## src/rtl/elm_pkg.sv

```systemverilog
// Shared definitions for the weight memory loader and the per-neuron weight memories:
// loader state encoding, header field offsets and default memory geometry.
package elm_pkg;

  localparam int DATA_WIDTH = 16;
  localparam int ADDR_WIDTH = 10;

  // Header beat: neuron index in the low half, layer id in the high half.
  localparam int NEURON_LSB = 0;

  function automatic int layer_lsb(input int data_width);
    return data_width;
  endfunction

  typedef enum logic [2:0] {
    IDLE  = 3'd0,
    LO    = 3'd1,
    HI    = 3'd2,
    DRAIN = 3'd3,
    DONE  = 3'd4
  } wl_state_e;

endpackage

```

## src/rtl/weight_mem_loader.sv

```systemverilog
// Streams packed weight pairs into the weight RAM of one neuron of layer layerNo.
// Optional running checksum of written data when WLOAD_CHECKSUM_EN is defined.
module weight_mem_loader
  import elm_pkg::*;
#(
  parameter int layerNo      = 1,
  parameter int neuronNo     = 16,
  parameter int numWeight    = 784,
  parameter int addressWidth = ADDR_WIDTH,
  parameter int dataWidth    = DATA_WIDTH
) (
  input  logic                    clk,
  input  logic                    rst_n,
  input  logic [2*dataWidth-1:0]  s_tdata,
  input  logic                    s_tvalid,
  input  logic                    s_tlast,
  output logic                    s_tready,
  output logic [neuronNo-1:0]     wen,
  output logic [addressWidth:0]   waddr,
  output logic [dataWidth-1:0]    win,
  output logic                    busy,
  output logic                    load_done,
  output logic                    err_hdr,
`ifdef WLOAD_CHECKSUM_EN
  output logic [dataWidth-1:0]    checksum,
`endif
  output logic                    err_len
);

  localparam int CNT_W  = addressWidth + 1;
  localparam int NIDX_W = (neuronNo > 1) ? $clog2(neuronNo) : 1;
  localparam int LAY_LSB = layer_lsb(dataWidth);
  localparam logic [CNT_W-1:0] LAST_IDX = CNT_W'(numWeight - 1);

  // Handshake contract: a beat transfers on a rising clk edge where s_tvalid
  // and s_tready are both high; s_tready depends only on the loader state.

  wl_state_e            state_q, state_d;
  logic [CNT_W-1:0]     cnt_q, cnt_d;
  logic [NIDX_W-1:0]    neuron_q, neuron_d;
  logic [dataWidth-1:0] hi_q, hi_d;
  logic                 last_q, last_d;

  logic                 s_tready_q, s_tready_d;
  logic [neuronNo-1:0]  wen_q, wen_d;
  logic [CNT_W-1:0]     waddr_q, waddr_d;
  logic [dataWidth-1:0] win_q, win_d;
  logic                 busy_q, busy_d;
  logic                 load_done_q, load_done_d;
  logic                 err_hdr_q, err_hdr_d;
  logic                 err_len_q, err_len_d;

  logic                 hs;
  logic                 hdr_hs;
  logic                 hdr_bad;
  logic                 last_weight;

  assign hs          = s_tvalid & s_tready_q;
  assign hdr_hs      = hs && (state_q == IDLE);
  assign hdr_bad     = (s_tdata[LAY_LSB +: dataWidth] != dataWidth'(layerNo)) ||
                       (s_tdata[NEURON_LSB +: dataWidth] >= dataWidth'(neuronNo));
  assign last_weight = (cnt_q == LAST_IDX);

  always_comb begin
    state_d     = state_q;
    cnt_d       = cnt_q;
    neuron_d    = neuron_q;
    hi_d        = hi_q;
    last_d      = last_q;
    wen_d       = '0;
    waddr_d     = waddr_q;
    win_d       = win_q;
    err_hdr_d   = err_hdr_q;
    err_len_d   = err_len_q;

    case (state_q)
      IDLE: begin
        if (hs) begin
          err_hdr_d = 1'b0;
          err_len_d = 1'b0;
          cnt_d     = '0;
          neuron_d  = s_tdata[NEURON_LSB +: NIDX_W];
          if (hdr_bad) begin
            err_hdr_d = 1'b1;
            state_d   = s_tlast ? IDLE : DRAIN;
          end else if (s_tlast) begin
            err_len_d = 1'b1;
          end else begin
            state_d = LO;
          end
        end
      end

      LO: begin
        if (hs) begin
          for (int i = 0; i < neuronNo; i++) wen_d[i] = (int'(neuron_q) == i);
          waddr_d = cnt_q;
          win_d   = s_tdata[dataWidth-1:0];
          hi_d    = s_tdata[2*dataWidth-1:dataWidth];
          last_d  = s_tlast;
          cnt_d   = cnt_q + CNT_W'(1);
          if (last_weight) begin
            // Odd count: the high half of the final beat is padding.
            if (s_tlast) begin
              state_d = DONE;
            end else begin
              state_d   = DRAIN;
              err_len_d = 1'b1;
            end
          end else begin
            state_d = HI;
          end
        end
      end

      HI: begin
        for (int i = 0; i < neuronNo; i++) wen_d[i] = (int'(neuron_q) == i);
        waddr_d = cnt_q;
        win_d   = hi_q;
        cnt_d   = cnt_q + CNT_W'(1);
        if (last_weight) begin
          if (last_q) begin
            state_d = DONE;
          end else begin
            state_d   = DRAIN;
            err_len_d = 1'b1;
          end
        end else if (last_q) begin
          state_d   = IDLE;
          err_len_d = 1'b1;
        end else begin
          state_d = LO;
        end
      end

      DRAIN: begin
        if (hs && s_tlast) state_d = IDLE;
      end

      DONE: state_d = IDLE;

      default: state_d = IDLE;
    endcase

    s_tready_d  = (state_d == IDLE) || (state_d == LO) || (state_d == DRAIN);
    busy_d      = (state_d != IDLE);
    load_done_d = (state_d == DONE);
  end

  always_ff @(posedge clk) begin
    if (!rst_n) begin
      state_q     <= IDLE;
      cnt_q       <= '0;
      neuron_q    <= '0;
      hi_q        <= '0;
      last_q      <= 1'b0;
      s_tready_q  <= 1'b0;
      wen_q       <= '0;
      waddr_q     <= '0;
      win_q       <= '0;
      busy_q      <= 1'b0;
      load_done_q <= 1'b0;
      err_hdr_q   <= 1'b0;
      err_len_q   <= 1'b0;
    end else begin
      state_q     <= state_d;
      cnt_q       <= cnt_d;
      neuron_q    <= neuron_d;
      hi_q        <= hi_d;
      last_q      <= last_d;
      s_tready_q  <= s_tready_d;
      wen_q       <= wen_d;
      waddr_q     <= waddr_d;
      win_q       <= win_d;
      busy_q      <= busy_d;
      load_done_q <= load_done_d;
      err_hdr_q   <= err_hdr_d;
      err_len_q   <= err_len_d;
    end
  end

`ifdef WLOAD_CHECKSUM_EN
  logic [dataWidth-1:0] csum_q, csum_d;

  always_comb begin
    csum_d = csum_q;
    if (hdr_hs)      csum_d = '0;
    else if (|wen_d) csum_d = csum_q + win_d;
  end

  always_ff @(posedge clk) begin
    if (!rst_n) csum_q <= '0;
    else        csum_q <= csum_d;
  end

  assign checksum = csum_q;
`endif

  assign s_tready  = s_tready_q;
  assign wen       = wen_q;
  assign waddr     = waddr_q;
  assign win       = win_q;
  assign busy      = busy_q;
  assign load_done = load_done_q;
  assign err_hdr   = err_hdr_q;
  assign err_len   = err_len_q;

endmodule

```

## config.mk

```make
export PLATFORM = asap7
export DESIGN_NAME = weight_mem_loader
export DESIGN_NICKNAME = d
export VERILOG_FILES = /design/src/rtl/elm_pkg.sv /design/src/rtl/weight_mem_loader.sv
export SDC_FILE = /design/constraint.sdc
export NUM_CORES = 1
export LEC_CHECK = 0
export BUFFER_PORTS_ARGS = -buffer_cell BUFx3_ASAP7_75t_R
export CAP_MARGIN = 15
export CORE_MARGIN = 2.5
export CORE_UTILIZATION = 60
export CORNER = BC
export CTS_BUF_LIST = BUFx4_ASAP7_75t_R BUFx8_ASAP7_75t_R
export DETAILED_ROUTE_END_ITERATION = 7
export HOLD_SLACK_MARGIN = 6.0
export PLACE_DENSITY = 0.92
export SETUP_SLACK_MARGIN = 10.0
export SYNTH_ARGS = -nofsm -noshare
export SYNTH_HDL_FRONTEND = slang
export SYNTH_SLANG_ARGS = --single-unit
```

## constraint.sdc

```tcl
# times in ps, capacitances in fF
create_clock -name clk -period 370 [get_ports clk]
set_input_delay 37 -clock clk [delete_from_list [all_inputs] [get_ports clk]]
set_output_delay 37 -clock clk [all_outputs]
set_load 1 [all_outputs]
```

# [Word-level counts from Yosys, hierarchy flattened]
# Cells that the tools add are included.
[word_totals] in_bits=36 output_inout_bits=48 rom_bits=0 register_bits=83 n_memories=0 wordCells=92 mem_bits_rw=0 latch_bits=0
[op_classes] magnitude_cmp=1 mul=0 div=0 reduce_logical=15 n_shift=0 addsub=1 muxes=32 eq_ne=29 bitwise=1
[ops] cell="16-bit one-hot mux with 2 select lines" n=2
[ops] cell="11-bit 2-to-1 mux" n=3
[ops] cell="11-bit one-hot mux with 3 select lines" n=1
[ops] cell="4-bit equality test, second input constant" n=8
[ops] cell="16-bit 2-to-1 mux" n=2
[ops] cell="3-bit 2-to-1 mux" n=9
[ops] cell="11-bit one-hot mux with 2 select lines" n=1
[ops] cell="4-bit by 3-bit equality test with 1-bit output, second input constant" n=4
[ops] cell="16-bit by 5-bit greater-or-equal comparator with 1-bit output, second input constant" n=1
[ops] cell="16-bit by 1-bit != test with 1-bit output, second input constant" n=1
[ops] cell="3-bit one-hot mux with 4 select lines" n=1
[ops] cell="11-bit by 1-bit adder with 11-bit output, second input constant" n=1
[ops] cell="11-bit by 10-bit equality test with 1-bit output, second input constant" n=1
[ops] cell="1-bit 2-to-1 mux" n=11
[ops] cell="3-bit by 2-bit equality test with 1-bit output, second input constant" n=3
[ops] cell="4-bit by 2-bit equality test with 1-bit output, second input constant" n=2
[ops] cell="2-bit != test, second input constant" n=4
[ops] cell="7-bit AND reduction" n=1
[ops] cell="3-bit by 1-bit equality test with 1-bit output, second input constant" n=2
[ops] cell="3-bit zero test" n=2
[ops] cell="3-bit != test, second input constant" n=2
[ops] cell="2-bit AND reduction" n=3
[ops] cell="3-bit nonzero test" n=2
[ops] cell="4-bit by 1-bit equality test with 1-bit output, second input constant" n=1
[ops] cell="9 further kinds" n=11

# [Longest topological paths before layout]
# Gate-level depths: netlist of the first run.
[depth] word_depth=8 ltp_mapped=8 depth_no_buf=5

# [Worst setup path before layout of the first run]
# Ideal clock, no wire load.
[synth_timing] path_kind="reg2reg" startpoint="register cnt_q[1]" endpoint="register err_len_q (netlist: err_len)" setup_ps=8.9 stages_incl_launch_ff=7 path_slack_ps=164.9 t_arrival_ps=196.2 synth_period_minus_slack_ps=205.1 path_buffers=1 required_time_ps=361.1 path_cell_list="DFFHQNx1 > OR4x1 > OR5x1 > BUFx6f > XNOR2x1 > OA221x2 > OA221x2"
[synth_via] elab_chain_len=3 elab_cells_between_ends=7 classes_between="eq/ne: 4; mux: 2; reduce/logical: 1"
[synth_lines] element="start, declared" line="weight_mem_loader.sv:39" rtl="logic [CNT_W-1:0] cnt_q, cnt_d;"
[synth_lines] element="start signal, assigned" line="weight_mem_loader.sv:167" rtl="cnt_q <= cnt_d;"
[synth_lines] element="11-bit by 10-bit equality test with 1-bit output *" line="weight_mem_loader.sv:62" rtl="assign last_weight = (cnt_q == LAST_IDX);"
[synth_lines] element="3-bit != test (no line), or another cell as far along"
[synth_lines] element="7-bit AND reduction (no line) or 1-bit one-hot mux with 3 select lines (tied branches)"
[synth_lines] element="end signal, assigned" line="weight_mem_loader.sv:178" rtl="err_len_q <= err_len_d;"
[synth_lines] element="end, declared" line="weight_mem_loader.sv:51" rtl="logic err_len_q, err_len_d;"
# Every way passes the cells marked *; elsewhere a longest branch is shown, timed or not.
# A chain may end at the register's enable or synchronous reset.

# [Worst setup path in the final report of the first run]
[layout_timing] startpoint="register state_q[0]" endpoint="register cnt_q[4]"
[layout_via] elab_chain_len=3 elab_cells_between_ends=8 classes_between="eq/ne: 4; mux: 1; reduce/logical: 3"
[layout_lines] element="start, declared" line="weight_mem_loader.sv:38" rtl="wl_state_e state_q, state_d;"
[layout_lines] element="start signal, assigned" line="weight_mem_loader.sv:166" rtl="state_q <= state_d;"
[layout_lines] element="3-bit by 1-bit equality test with 1-bit output, or another cell as far along" line="weight_mem_loader.sv:76" rtl="case (state_q)"
[layout_lines] element="2-bit != test (no line) or 3-bit nonzero test (tied branches)"
[layout_lines] element="3-bit AND reduction (no line)"
# Several ways; a longest one is shown, not always the timed one.

==> results.toml, run 1 <==
[worst_setup_path]
crit_chain = "INVx1, OR3x1, BUFx3, NAND2x2, AND3x1, OA21x2"
path_max_fanout = 34
crit_family = "simple AND/OR/NAND/NOR gates"
critical_path_buf_inv_count = 2
crit_path_start_kind = "flip-flop"
cp_slowest_cell = "NAND2x2"
arrival_ps = 292
critPathKind = "reg2reg"
end_kind = "flip-flop"
cp.required_ps = 410
slowest_delay_ps = 56

[sta]
fin_ws_ps = 118
hold_viol = 0
rsz0062_at_grt = "no"
relSlewSlack = 0.623
clock_skew_ps = 2.88
min_period_ps = 252
fin_setup_tns_ps = 0
max_slew.worst_pin.slew_ps = 120
finalSetupViolations = 0
fmax_mhz = 3970
finalMaxSlewViolations = 0
holdWs_ps = 6.99
fin_crit_sh = 0.681

[routing]
wl_m3_um = 529
wl_m2_um = 423
ant_nets = 0
drt-initial-drc-count = 79
drc_errors = 0
routed-wl-m4_um = 163
vias = 3987
wl_per_cell_um = 2.08
finalWirelength_um = 1170
dr.pass1.iters = 4
routed_via_density = 7.07

[place]
dp_cells = 541
hpwl_um = 891
routabilityCongestion = 0.561
portBuffers = 83
place_ws_ps = 119

[power]
p_leak_nw = 40.5
ir_worst_vdd_mv = 3.44
finalPower_w = 0.000666
powerDensity_nw_per_um2 = 10400

[synth]
yosysSeqAreaShare = 0.432
synth_nets = 454
syn-instance-count = 418
syn_area_um2 = 55.3
synthDistinctLibCells = 34
synth_top_cell_area_share = 0.432
synthArstFlopShare = 0
synth_ff_type = "DFFHQNx1"
ys_top_cells_by_area = "DFFHQNx1, OA211x2, NAND2x1"
synth_top_area_cell = "DFFHQNx1"
ys_ff_latch = 82
synth_area_per_cell_um2 = 0.132
ys_warn_count = 1

[grt]
grtUsageTotal = 0.0659
overflow = 0
grt_pass1_wl_um = 1840
grt_pass1_vias = 3724
grt_max_degree = 58

[floorplan]
ios = 84
die-area_um2 = 213
num_rows = 34
die-height_um = 14.6
initial_utilization = 0.630
die_w_um = 14.6
core_um2 = 87.7

[finish]
n_antenna_cell = 0
fill_cells = 439
layout-drive-gt1-share = 0.419
nNetsFinal = 527
syn2layout_area_growth_pct = 16.1
fin_cells = 564

[cts]
ctsHtreeMaxLevel = 3
clkTransAtPathRegs_ps = 21
post_cts_resized = 0
clk_latency_ps = 48
cts_tree = "done"
numCtsBuffers = 9
cts_root_buf = "BUFx4"
cts.sinks = 82
clockBufferDepth = 2

[outcome]
status = "complete, no violations"

[hold_path]
hp-class = "in2reg"

[flow_run]
cap_violations = 0
[kinds of logic after synthesis]
kind of cell              Yosys count  synth area share
and+or+nand+nor                   134             0.229
DFF                                82             0.432
AOI/OAI and AO/OA                 106             0.237
buffers and inverters              95            0.0984
xor gates and xnor gates            1           0.00316
[placed cells by master, fill, tap and decap left out, types with 14 or more instances in the layout]
cell type  instances
NAND2x1           47
BUFx3             86
DFFHQNx1          82
INVx1             60
OA211x2           53
AND3x1            15
AND2x2            14
OA21x2            14
[what timing repair did]
action / 4_1_cts / 5_1_grt
endpoints found under the setup margin: 0 / 0
endpoints found under the hold margin: 0 / 7
hold buffers: 0 / 7
setup buffers: 0 / 0
[final cells by class]
cell class                 instances  area [µm²]  area share
clock buffer                       9       0.919      0.0143
tap                               68        1.98      0.0309
inverter                          64        2.89      0.0450
clock inverter                     7       0.539     0.00840
sequential                        82        23.9       0.372
multi-input combinational        241        25.9       0.404
timing repair buffer              93        8.03       0.125
[state kept, by name (all words and copies together), names as in the netlist]
signal and count:
s_tready 1, win 16, neuron_q 4, wen 16, hi_q 16, err_len 1, cnt_q 11, err_hdr 1
last_q 1, waddr 11, state_q 3, busy 1
[routing by layer]
layer	part of all wire	global-route usage
M2	0.36	0.142
M3	0.45	0.121
M4	0.14	0.0345
M5	0.049	0.0253
M6	0	0
M7	0	0
[metrics by stage]
step,cell area (µm²),util
floorplan,55.3,-
global placement,62.2,0.709
detailed placement,62.2,0.709
CTS,63.7,0.726
global route,64.2,0.732
finish,64.2,0.732
[Yosys cell counts, drive strengths merged, types with 2 or more instances]
library cell and n:
AND2 14, AND3 15, AND4 10, AND5 2
AO21 12, AOI21 8, AOI211 12, BUF 31
DFFHQN 82, INV 64, NAND2 48, NOR2 12
NOR3 4, OA21 14, OA211 53, OA221 2
OA31 2, OR2 7, OR3 6, OR4 9
OR5 6
[worst register-to-register path, stage by stage (launching register included)]
cell,delay (ps)
DFFHQNx1,55
INVx1,22
OR3x1,24
BUFx3,29
NAND2x2,57
AND3x1,41
OA21x2,16
[path summary, 6_finish.rpt]
check | endpoint | cells after the start | slack [ps] | startpoint
hold / removal | hi_q[2] | 2 | 7 | s_tdata[18]
setup reg to reg | cnt_q[4] | 6 | 118 | state_q[0]
hold reg to reg | win[13] | 1 | 39 | hi_q[13]
setup / recovery | cnt_q[4] | 6 | 118 | state_q[0]
[report_power, final]
part	total (W)	switching, W	leakage, nW	internal (W)
Sequential	0.000366	0.0000106	13.5	0.000355
Clock	0.000191	0.000122	1.06	0.0000684
Combinational	0.000109	0.0000526	26.0	0.0000567
Total	0.000666	0.000186	40.5	0.000480
No activity file was read; power rests on OpenSTA's default activity.
==> inputs of run 2 (changes only) <==
--- a/config.mk
+++ b/config.mk
@@ -8,12 +8,12 @@
 export BUFFER_PORTS_ARGS = -buffer_cell BUFx3_ASAP7_75t_R
 export CAP_MARGIN = 15
 export CORE_MARGIN = 2.5
-export CORE_UTILIZATION = 60
+export CORE_UTILIZATION = 57
 export CORNER = BC
 export CTS_BUF_LIST = BUFx4_ASAP7_75t_R BUFx8_ASAP7_75t_R
 export DETAILED_ROUTE_END_ITERATION = 7
 export HOLD_SLACK_MARGIN = 6.0
-export PLACE_DENSITY = 0.92
+export PLACE_DENSITY = 0.89
 export SETUP_SLACK_MARGIN = 10.0
 export SYNTH_ARGS = -nofsm -noshare
 export SYNTH_HDL_FRONTEND = slang
==> constraint.sdc (replaced) <==
# times in ps, capacitances in fF
create_clock -name clk -period 250 [get_ports clk]
set_input_delay 25 -clock clk [delete_from_list [all_inputs] [get_ports clk]]
set_output_delay 25 -clock clk [all_outputs]
set_load 1 [all_outputs]
==> results.toml, run 2 (same netlist as run 1, synthesis figures left out) <==
[sta]
rsz0062_at_grt = "no"
fin_crit_sh = 0.889
relSlewSlack = 0.644
min_period_ps = 222
max_slew.worst_pin.slew_ps = 114
fin_ws_ps = 27.8
hold_viol = 0
clock_skew_ps = 3.19
fmax_mhz = 4500
finalMaxSlewViolations = 0
fin_setup_tns_ps = 0
finalSetupViolations = 0

[outcome]
status = "complete, no violations"

[finish]
final_cell_mix = "BUFx3, DFFHQNx1, INVx1, OA211x2, NAND2x1"
syn2layout_area_growth_pct = 21.6
layout.area.seq_um2 = 23.9
nNetsFinal = 560
fill_cells = 418
layout-drive-gt1-share = 0.456
multi_input_area_um2 = 25.9
n_antenna_cell = 0
layout_commonest_cell = "BUFx3"

[worst_setup_path]
crit_path_start_kind = "flip-flop"
r2r_start = "state_q[0]"
crit_chain = "INVx1, AND5x1, BUFx6f, NAND2x1, OA211x2, AOI211x1"
path_max_fanout = 24
critPathLaunch = "state_q[0]"
setup.worst_path.end = "win[7]"
slowest_delay_ps = 54
arrival_ps = 257
r2r_end = "win[7]"
cp_slowest_cell = "DFFHQNx1"
cp.required_ps = 285
r2r_cells = 6
crit_cells = 6
crit_family = "simple AND/OR/NAND/NOR gates"
end_kind = "flip-flop"
critical_path_buf_inv_count = 2
rrSetupSlack_ps = 28
critPathKind = "reg2reg"

[routing]
drt-initial-drc-count = 125
routed_via_density = 7.02
wl_m3_um = 564
finalWirelength_um = 1230
routed-wl-m4_um = 168
drc_errors = 0
vias = 4206
ant_nets = 0
wl_per_cell_um = 2.05
dr.pass1.iters = 4
wl_m2_um = 432

[floorplan]
num_rows = 35
die_w_um = 14.8
ios = 84
die-area_um2 = 220
initial_utilization = 0.599
core_um2 = 92.4
die-height_um = 14.8

[place]
routabilityCongestion = 0.552
place_ws_ps = 33.2
hpwl_um = 913
portBuffers = 83

[flow_run]
cap_violations = 0

[grt]
grt_pass1_vias = 3814
grt_pass1_wl_um = 1920
grt_max_degree = 45
overflow = 0
grtUsageTotal = 0.0664

[cts]
cts_setup_buffers = 0
holdBufCountCts = 21
numCtsBuffers = 9
clk_latency_ps = 48
ctsHtreeMaxLevel = 3
cts.sinks = 82
cts_root_buf = "BUFx4"
clockBufferDepth = 2
clkTransAtPathRegs_ps = 19
cts_tree = "done"
post_cts_resized = 0

[power]
ir_worst_vdd_mv = 5.43
powerDensity_nw_per_um2 = 15400
p_leak_nw = 43.1

[hold_path]
hp-class = "in2reg"
[run 2: power breakdown]
group	switching [W]	internal (W)	total (W)
clock	0.000184	0.000136	0.000319
sequential	0.0000150	0.000526	0.000541
combinational	0.0000825	0.0000924	0.000175
total	0.000281	0.000754	0.00104
[run 2: cell type report]
type / instances / area share
clock buffer: 11 / 0.0189
clock inverter: 5 / 0.00672
inverter: 64 / 0.0430
multi-input combinational: 241 / 0.386
sequential: 82 / 0.356
tap: 70 / 0.0304
timing repair buffer: 126 / 0.159
[run 2: routing by layer]
metal,part of all wire,track usage
M3,0.46,0.124
M6,0,0
M7,0,0
M5,0.051,0.0270
M2,0.35,0.137
M4,0.14,0.0365
[run 2: worst register-to-register path, stage by stage (launching register included)]
cell      delay (ps)
DFFHQNx1          54
INVx1             24
AND5x1            50
BUFx6f            30
NAND2x1           14
OA211x2           27
AOI211x1          10
[run 2: worst min-delay path by stage]
| stage | from | end | slack (ps) | cells past startpoint |
|---|---|---|---|---|
| after detailed placement | hi_q[8] | win[8] | 41 | 1 |
| final | s_tdata[13] | win[13] | 7 | 4 |
| after global placement | hi_q[14] | win[14] | 41 | 1 |
| after floorplan | rst_n | win[15] | 31 | 2 |
| after global routing | s_tdata[22] | hi_q[6] | 6 | 3 |
| after CTS | s_tdata[16] | hi_q[0] | 6 | 3 |
[run 2: metrics by stage]
stage          hold WS (ps)  area [µm²]  total power, W  utilization  cells
2_1_floorplan          31.4        55.3        0.000671            -    418
3_3_place_gp           41.4        63.1        0.000721        0.683    550
3_5_place_dp           41.3        63.1        0.000723        0.683    550
6_report               7.42        67.2         0.00104        0.728    599
5_1_grt                6.28        67.2         0.00106        0.728    599
4_1_cts                6.05        66.3         0.00103        0.718    587
==> inputs of run 3 (changes only) <==
--- a/config.mk
+++ b/config.mk
@@ -14,6 +14,7 @@
 export DETAILED_ROUTE_END_ITERATION = 7
 export HOLD_SLACK_MARGIN = 6.0
 export PLACE_DENSITY = 0.89
+export REMOVE_ABC_BUFFERS = 1
 export SETUP_SLACK_MARGIN = 10.0
 export SYNTH_ARGS = -nofsm -noshare
 export SYNTH_HDL_FRONTEND = slang
==> results.toml, run 3 (same netlist as run 1, synthesis figures left out) <==
[finish]
layout_commonest_cell = "BUFx3"
syn2layout_area_growth_pct = 21.8
fin_area_um2 = 67.3
nNetsFinal = 565
layout-drive-gt1-share = 0.461
n_antenna_cell = 0
final_cell_mix = "BUFx3, DFFHQNx1, INVx1, OA211x2, NAND2x1"

[routing]
drc_errors = 0
wl_m3_um = 556
dr.pass1.iters = 3
routed_via_density = 6.72
wl_m2_um = 401
wl_per_cell_um = 1.98
routed-wl-m4_um = 189
drt-initial-drc-count = 99
finalWirelength_um = 1200
ant_nets = 0
highest_layer = "M5"
vias = 4059

[cts]
clk_latency_ps = 48
cts_tree = "done"
clkTransAtPathRegs_ps = 20
cts_root_buf = "BUFx4"
ctsHtreeMaxLevel = 3
cts.sinks = 82
clockBufferDepth = 2
numCtsBuffers = 9
cts_setup_buffers = 0

[sta]
finalMaxSlewViolations = 0
clock_skew_ps = 3.03
max_slew.worst_pin.slew_ps = 119
rsz0062_at_grt = "no"
fin_crit_sh = 0.913
hold_viol = 0
fmax_mhz = 4380
min_period_ps = 228
relSlewSlack = 0.628
fin_setup_tns_ps = 0
finalSetupViolations = 0
holdWs_ps = 7.71

[worst_setup_path]
end_kind = "flip-flop"
critPathKind = "reg2reg"
cp.required_ps = 296
path_max_fanout = 44
crit_path_start_kind = "flip-flop"
arrival_ps = 275

[grt]
grt_pass1_wl_um = 1830
grtUsageTotal = 0.0619
grt_max_degree = 58
overflow = 0
grt_pass1_vias = 3749

[place]
hpwl_um = 868
portBuffers = 83
routabilityCongestion = 0.544
placed_area_um2 = 62.9

[power]
powerDensity_nw_per_um2 = 15000
finalPower_w = 0.00101
p_leak_nw = 42.9
ir_worst_vdd_mv = 5.73

[floorplan]
die_w_um = 14.8
ios = 84
die-area_um2 = 220
initial_utilization = 0.599
core_um2 = 92.4
num_rows = 35
die-height_um = 14.8

[outcome]
status = "complete, no violations"

[flow_run]
cap_violations = 0

[hold_path]
hp-class = "in2reg"
-- run 3: where the power goes --
part / internal, W / leakage (nW) / switching [W]
clock network: 0.000106 / 1.19 / 0.000191
logic: 0.0000938 / 28.2 / 0.0000822
registers: 0.000525 / 13.5 / 0.0000149
total: 0.000725 / 42.9 / 0.000288
-- run 3: final cells by class --
class | count | area, µm²
fillers | 438 | 25.0
clock inverters | 7 | 0.656
multi-input cells | 241 | 25.9
flip-flops and latches | 82 | 23.9
repair buffers | 131 | 11.0
well taps | 70 | 2.04
clock buffers | 9 | 0.919
inverters | 64 | 2.89
-- run 3: critical path: stages, from the launching register on --
cell	delay, ps
DFFHQNx1	53
INVx2	16
OR5x1	44
BUFx6f	27
OR2x2	28
OA211x2	25
OA21x2	17
-- run 3: per-layer routing --
metal	track usage	up-vias
M2	0.118	2087
M1	-	1652
M7	0	-
M6	0	0
M3	0.117	269
M4	0.0498	51
M5	0.0183	0
-- run 3: final timing paths --
| path | end | slack [ps] | startpoint | depth (start not counted) |
|---|---|---|---|---|
| worst min register to register | win[12] | 41 | hi_q[12] | 1 |
| worst max register to register | win[1] | 22 | state_q[2] | 6 |
| worst min-delay path | win[10] | 8 | s_tdata[10] | 4 |
| worst max-delay path | win[1] | 22 | state_q[2] | 6 |
-- run 3: repair_timing --
action,in CTS,in global routing
hold endpoints to repair,25,15
resized for setup,0,0
hold buffers,25,15
setup endpoints to repair,0,0
-- run 3: through the flow --
stage               setup slack [ps]   util  std cells
finish                          21.7  0.729        604
global route                    21.9  0.729        604
floorplan                      -86.6      -        387
detailed placement              30.7  0.681        548
global placement                34.4  0.681        548
CTS                             33.4  0.717        589
